`src/rtl/seq_fsm_tbl_prog.sv`:
```
// seq_fsm_tbl_prog -- programmable table-driven Mealy FSM.
//
// The transition/output table lives in registers and is loaded through a
// config write port, so one instance can run any Mealy machine with up to
// NSTATES states, IN_W input bits and OUT_W output bits.
//
// Ports
//   clk        clock
//   reset      synchronous, active-high reset
//   en         advance enable (also gates the Mealy output)
//   in_        FSM input
//   state      current state register
//   out        Mealy output, combinational from state/en/in_
//   cfg_we     table write strobe
//   cfg_state  entry row (source state)
//   cfg_in     entry column (input value)
//   cfg_next   next-state field to write
//   cfg_out    output field to write
//   cfg_err    sticky flag, set by a rejected config write, cleared by reset
//
// Build option
//   SEQ_FSM_TBL_PROG_DEFAULT_EN: reset loads a built-in 4-state table
//   instead of clearing the table (needs NSTATES >= 4).

module seq_fsm_tbl_prog #(
    parameter  int NSTATES = 4,
    parameter  int IN_W    = 1,
    parameter  int OUT_W   = 1,
    localparam int SW      = $clog2(NSTATES)
) (
    input  logic             clk,
    input  logic             reset,
    input  logic             en,
    input  logic [IN_W-1:0]  in_,
    output logic [SW-1:0]    state,
    output logic [OUT_W-1:0] out,
    input  logic             cfg_we,
    input  logic [SW-1:0]    cfg_state,
    input  logic [IN_W-1:0]  cfg_in,
    input  logic [SW-1:0]    cfg_next,
    input  logic [OUT_W-1:0] cfg_out,
    output logic             cfg_err
);

    localparam int NROWS = 1 << SW;
    localparam int NCOLS = 1 << IN_W;

    typedef struct packed {
        logic [SW-1:0]    nxt;
        logic [OUT_W-1:0] o;
    } entry_t;

`ifdef SEQ_FSM_TBL_PROG_DEFAULT_EN
    if (NSTATES < 4) begin : g_nstates_chk
        $error("seq_fsm_tbl_prog: default table needs NSTATES >= 4");
    end
`endif

    // The table is padded out to 2^SW rows. Rows >= NSTATES are cleared on
    // reset and can never be written (such writes are rejected), so an
    // out-of-range state reads {0,0} and falls back to state 0 without an
    // explicit range compare on the lookup path.
    entry_t          r_tbl [NROWS][NCOLS];
    logic [SW-1:0]   r_state;
    logic            r_cfg_err;

    entry_t          w_lkp;
    logic [SW-1:0]   w_nxt_state;
    logic [OUT_W-1:0] w_out;
    logic            w_wr_ok;

    // Zero-extend before comparing so the check stays meaningful when
    // NSTATES is a power of two.
    assign w_wr_ok = ({1'b0, cfg_state} < (SW+1)'(NSTATES)) &&
                     ({1'b0, cfg_next}  < (SW+1)'(NSTATES));

    assign w_lkp = r_tbl[r_state][in_];

    always_comb begin
        w_nxt_state = r_state;
        w_out       = '0;
        if (en) begin
            w_nxt_state = w_lkp.nxt;
            w_out       = w_lkp.o;
        end
    end

    always_ff @(posedge clk) begin
        if (reset) begin
            r_state   <= '0;
            r_cfg_err <= 1'b0;
            for (int s = 0; s < NROWS; s++)
                for (int i = 0; i < NCOLS; i++)
                    r_tbl[s][i] <= '0;
`ifdef SEQ_FSM_TBL_PROG_DEFAULT_EN
            r_tbl[0][0] <= '{nxt: SW'(0), o: OUT_W'(0)};
            r_tbl[0][1] <= '{nxt: SW'(1), o: OUT_W'(1)};
            r_tbl[1][0] <= '{nxt: SW'(2), o: OUT_W'(1)};
            r_tbl[1][1] <= '{nxt: SW'(1), o: OUT_W'(0)};
            r_tbl[2][0] <= '{nxt: SW'(0), o: OUT_W'(0)};
            r_tbl[2][1] <= '{nxt: SW'(3), o: OUT_W'(1)};
            r_tbl[3][0] <= '{nxt: SW'(2), o: OUT_W'(0)};
            r_tbl[3][1] <= '{nxt: SW'(1), o: OUT_W'(0)};
`endif
        end else begin
            r_state <= w_nxt_state;
            // Non-blocking update: a lookup of the same entry on this edge
            // still sees the old contents (read-before-write).
            if (cfg_we) begin
                if (w_wr_ok)
                    r_tbl[cfg_state][cfg_in] <= '{nxt: cfg_next, o: cfg_out};
                else
                    r_cfg_err <= 1'b1;
            end
        end
    end

    assign state   = r_state;
    assign out     = w_out;
    assign cfg_err = r_cfg_err;

endmodule
```
`config.mk`:
```
export PLATFORM = ihp-sg13g2
export DESIGN_NAME = seq_fsm_tbl_prog
export DESIGN_NICKNAME = d
export VERILOG_FILES = /design/src/rtl/seq_fsm_tbl_prog.sv
export SDC_FILE = /design/constraint.sdc
export NUM_CORES = 1
export LEC_CHECK = 0
export BUFFER_PORTS_ARGS = -buffer_cell sg13g2_buf_2
export CAP_MARGIN = 20
export CORE_UTILIZATION = 62
export CTS_CLUSTER_DIAMETER = 30
export CTS_CLUSTER_SIZE = 5
export DETAILED_ROUTE_END_ITERATION = 10
export HOLD_SLACK_MARGIN = 0.1
export PLACE_DENSITY = 0.92
export SLEW_MARGIN = 30
export SYNTH_ARGS = -nofsm -noshare
export SYNTH_HDL_FRONTEND = slang
export SYNTH_SLANG_ARGS = --single-unit
```
`constraint.sdc`:
```
create_clock -name clk -period 1.9 [get_ports clk]
set_clock_uncertainty 0.1 [all_clocks]
set_input_delay 0.38 -clock clk [delete_from_list [all_inputs] [get_ports clk]]
set_output_delay 0.38 -clock clk [all_outputs]
set_load 0.05 [all_outputs]
```
==> reports/qor.yml, run 1 <==
status:
  status: "finished, final reports clean"
clocking:
  cts_max_path_buffers: 2
  h-tree-depth: 2
  clock_sinks: 28
  cts_tree: "built"
  cts.clk_slew.worst_paths_ns: 0.07
  cts-root-buf: "buf_2"
  cts_resized: 0
  cts_hold_buf: 0
  cts_buffers: 5
  postCtsSetupRepairBufs: 0
  worstSkewPairLatency_ns: 0.20
place:
  port_buffers: 13
  hpwl_um: 3270
  gp_congestion: 0.489
  dp_cells: 164
floorplanning:
  core_area_sq_mm: 0.00392
  die_area_sq_mm: 0.0101
  taps: 0
  rows: 16
  ioPinCount: 15
  die_x_um: 100
  start_util_pct: 67.6
  chipHeight_um: 100
critical_path:
  reg2regPathDepth: 2
  r2r_setup_slack_ns: 1.02
  rr_endpoint: "state[0]"
  start_kind: "input port"
  worst-setup-path-type: "input port to primary output"
  cp_max_fo: 7
  cp.arrival_ns: 1.07
  end_kind: "primary output"
  critPathRequiredTime_ns: 1.42
grt:
  grt_usage_pct: 6.49
  grt_remaining_overflow: 0
  antenna_found_initial: 0
  grt_pass1_vias: 1009
  grt_pass1_wl_um: 6710
  grt_max_degree: 9
layout:
  fillCellCount: 176
  antenna-diode-count: 0
  layout_common_cells: "28 x dfrbpq_1, 28 x tiehi, 25 x mux2_1"
  drive_gt1_share_pct: 17.2
  nets: 182
  fin_cells: 169
  areaGrowthSynthToFinish_pct: 11.8
drt:
  via_per_inst: 5.59
  drt_wl_total_um: 4120
  drt_iter0_drc: 99
  avgRoutedWirePerCell_um: 24.4
  num_vias: 945
  drc_errors: 0
  postRouteAntennaNets: 0
  first_pass_iters: 4
worst_hold_path:
  hold_path_class: "input port to flip-flop"
  min_path_cells: 2
  worstHoldEndpoint: "state[1]"
  hp-start: "en"
sta:
  rsz0062_at_grt: "false"
  min_period_ns: 1.55
  max_slew_margin_pct: 92.4
  worst_pin_slew_ns: 0.190
  drv_fanout: 0
  hold_viol_final: 0
  setup_viol: 0
  max_freq_ghz: 0.646
  slew_viol_final: 0
  finalCritPeriodShare_pct: 81.5
  setup_tns_ns: 0
job:
  maxCapViolCount: 0
logic_synthesis:
  syn-cell-area_sq_mm: 0.00265
  yosys_register_bits: 28
  synth_area_per_cell_sq_um: 21.2
  ys_types: 20
  syn_inst: 125
  yosysWarnings: 1
  ys_seq_area_share_pct: 51.7
power:
  irDropWorstVdd_mv: 1.60
  powerDensity_mw_per_mm2: 360
  p_leak_nw: 73.0
-- final cells by class --
cell class,count,area [sq um],area share (%)
clock buffers,5,45.4,1.53
inverters,1,5.44,0.184
multi-input cells,88,1180,39.7
flip-flops and latches,28,1370,46.3
tie cells,29,210,7.10
repair buffers,18,154,5.21
-- cells by family after synthesis --
logic type,share of synthesized area (%)
AO/OA/AOI/OAI,4.11
buffers and inverters,3.35
flip-flops,51.7
multiplexers,22.9
other,0.548
AND/OR/NAND/NOR,17.4
-- worst max path at each step --
stage,start,endpoint,slack [ns],cells after the start
5_1_grt,in_,out,0.31,5
6_report,in_,out,0.35,5
4_1_cts,in_,out,0.36,5
3_5_place_dp,in_,out,0.36,5
3_3_place_gp,in_,out,0.37,5
2_1_floorplan,in_,out,0.47,4
-- synthesized netlist by cell type (all sizes together) --
library cell	instances	share of area, %
dfrbpq	28	52
mux2	25	17
nor2b	25	8.7
nand2b	11	4.0
o21ai	10	3.4
buf	6	3.1
nor2	6	2.5
mux4	4	5.7
a21oi	2	0.68
nand2	2	0.68
nor3	2	1.2
and2	1	0.34
inv	1	0.21
tiehi	1	0.27
tielo	1	0.27
-- metal layers --
layer / GRT usage, % / routed length (um) / part of all wire, % / vias to the layer above
Metal1: - / - / - / 512
Metal2: 17.9 / 2330 / 57 / 419
Metal3: 9.16 / 1680 / 41 / 14
Metal4: 0 / 105 / 2.6 / 0
Metal5: 0 / 0 / 0 / -
-- report_power, final --
| group | total (mW) | internal [mW] | switching, mW |
|---|---|---|---|
| registers | 0.818 | 0.809 | 0.00823 |
| logic | 0.0873 | 0.0403 | 0.0470 |
| clock network | 0.162 | 0.0530 | 0.108 |
-- flip-flops by register name (all words and copies together) (netlist names), named ones only --
name   cells
r_tbl     24
state      2
-- per-stage QoR --
step | utilization (%) | total power, mW | cell area, sq um | setup WS [ns] | hold slack, ns
5_1_grt | 75.6 | 1.10 | 2960 | 0.314 | 0.232
3_5_place_dp | 74.4 | 0.919 | 2920 | 0.358 | 0.241
6_report | 75.6 | 1.07 | 2960 | 0.352 | 0.255
2_1_floorplan | - | 0.897 | 2850 | 0.473 | 0.258
4_1_cts | 75.6 | 1.07 | 2960 | 0.356 | 0.244
3_3_place_gp | 74.4 | 0.916 | 2920 | 0.371 | 0.218
-- worst max-delay path: stages --
cell and delay, ns:
buf_2 0.11, mux4_1 0.25, mux2_1 0.12, and2_1 0.08, buf_2 0.13
Note: power is estimated with default switching activity, not from simulation.
==> run 2: changes to the inputs <==
--- a/config.mk
+++ b/config.mk
@@ -7,12 +7,12 @@
 export LEC_CHECK = 0
 export BUFFER_PORTS_ARGS = -buffer_cell sg13g2_buf_2
 export CAP_MARGIN = 20
-export CORE_UTILIZATION = 62
+export CORE_UTILIZATION = 58
 export CTS_CLUSTER_DIAMETER = 30
 export CTS_CLUSTER_SIZE = 5
 export DETAILED_ROUTE_END_ITERATION = 10
 export HOLD_SLACK_MARGIN = 0.1
-export PLACE_DENSITY = 0.92
+export PLACE_DENSITY = 0.87
 export SLEW_MARGIN = 30
 export SYNTH_ARGS = -nofsm -noshare
 export SYNTH_HDL_FRONTEND = slang
==> constraint.sdc (replaced) <==
create_clock -name clk -period 1.5 [get_ports clk]
set_clock_uncertainty 0.1 [all_clocks]
set_input_delay 0.3 -clock clk [delete_from_list [all_inputs] [get_ports clk]]
set_output_delay 0.3 -clock clk [all_outputs]
set_load 0.05 [all_outputs]
==> reports/qor.yml, run 2 (synthesis results as in run 1) <==
sta:
  max_slew_margin_pct: 92.8
  slew_viol_final: 0
  drv_fanout: 0
  final.setup.worst_slack_ns: 0.121
  hold_viol_final: 0
  holdWs_ns: 0.169
  setup_tns_ns: 0
  max_freq_ghz: 0.725
  worst_pin_slew_ns: 0.181
  finalCritPeriodShare_pct: 91.9
  setup_viol: 0
  rsz0062_at_grt: "false"
  min_period_ns: 1.38
clocking:
  h-tree-depth: 2
  cts_max_path_buffers: 2
  cts_hold_buf: 0
  postCtsSetupRepairBufs: 0
  cts.clk_slew.worst_paths_ns: 0.07
  cts_tree: "built"
  cts-root-buf: "buf_2"
  worstSkewPairLatency_ns: 0.21
  clock_sinks: 28
  cts_buffers: 5
  cts_resized: 0
power:
  powerDensity_mw_per_mm2: 456
  pwr-share-clk_pct: 15.3
  p_switching_mw: 0.207
  p_total_mw: 1.35
  power_frac_comb_pct: 8.1
  p_leak_nw: 95.2
  p_int_mw: 1.14
  seq_power_share_pct: 76.6
  swShare_pct: 15.3
  irDropWorstVdd_mv: 4.05
layout:
  nets: 182
  largest_reg_flops: 24
  utilization_pct: 68.6
  top_register: "r_tbl"
  design_area_sq_mm: 0.00296
  layout_common_cells: "28 x dfrbpq_1, 28 x tiehi, 25 x mux2_1"
  areaGrowthSynthToFinish_pct: 11.8
  antenna-diode-count: 0
  drive_gt1_share_pct: 17.2
  fin_cells: 169
place:
  pre_cts_ws_ns: 0.119
  dp_cells: 164
  port_buffers: 13
  hpwl_um: 3120
  gp_congestion: 0.485
  dpl_cell_area_sq_mm: 0.00292
drt:
  metal3WireLength_um: 1730
  avgRoutedWirePerCell_um: 22.9
  dr_wl_metal4_um: 106
  drc_errors: 0
  drt_iter0_drc: 47
  postRouteAntennaNets: 0
  top_layer_used: "Metal4"
  first_pass_iters: 4
  drt-metal2-wl_um: 2030
  num_vias: 928
  via_per_inst: 5.49
  drt_wl_total_um: 3870
grt:
  grt_usage_pct: 5.67
  grt_pass1_wl_um: 6510
  grt_remaining_overflow: 0
  antenna_found_initial: 0
  grt_pass1_vias: 1052
  grt_max_degree: 9
floorplanning:
  die_x_um: 103
  ioPinCount: 15
  core_area_sq_mm: 0.00432
  chipHeight_um: 103
  start_util_pct: 61.4
  die_area_sq_mm: 0.0105
  rows: 17
  taps: 0
critical_path:
  cp.arrival_ns: 0.98
  critPathRequiredTime_ns: 1.10
  cp_max_fo: 7
  worst-setup-path-type: "input port to primary output"
  start_kind: "input port"
  end_kind: "primary output"
worst_hold_path:
  hold_path_class: "input port to flip-flop"
job:
  maxCapViolCount: 0
status:
  status: "finished, final reports clean"
==> run 2: cell counts in the layout (fill, tap and decap cells not counted) <==
Identical to the previous run, type by type.
==> run 2: path summary, 6_finish.rpt <==
check | startpoint | to | slack, ns | depth (start not counted)
setup / recovery | in_ | out | 0.12 | 5
hold / removal | en | flip-flop | 0.17 | 2
setup reg to reg | r_tbl[3][1] | flip-flop | 0.62 | 4
hold reg to reg | state[1] | flip-flop | 0.25 | 2
==> run 2: per-layer routing <==
metal   up-vias  GRT usage [%]
Metal5        -              0
Metal4        0              0
Metal3       11           9.04
Metal2      408           14.3
Metal1      509              -
==> run 2: critical path, stage by stage <==
cell and delay [ns]:
buf_2 0.11, mux4_1 0.25, mux2_1 0.11, and2_1 0.08, buf_2 0.13
==> run 2: power groups by stage <==
stage	logic, mW	clock network (mW)	registers, mW
finish	0.109	0.207	1.03
global placement	0.104	0	1.06
detailed placement	0.108	0	1.06
floorplan	0.0772	0	1.06
CTS	0.108	0.211	1.04
global route	0.120	0.236	1.03
==> run 2: final cells by class <==
cell class	count	area, sq um
Clock buffer	5	45.4
Fill cell	217	1360
Inverter	1	5.44
Multi-Input combinational cell	88	1180
Sequential cell	28	1370
Tie cell	29	210
Timing Repair Buffer	18	154
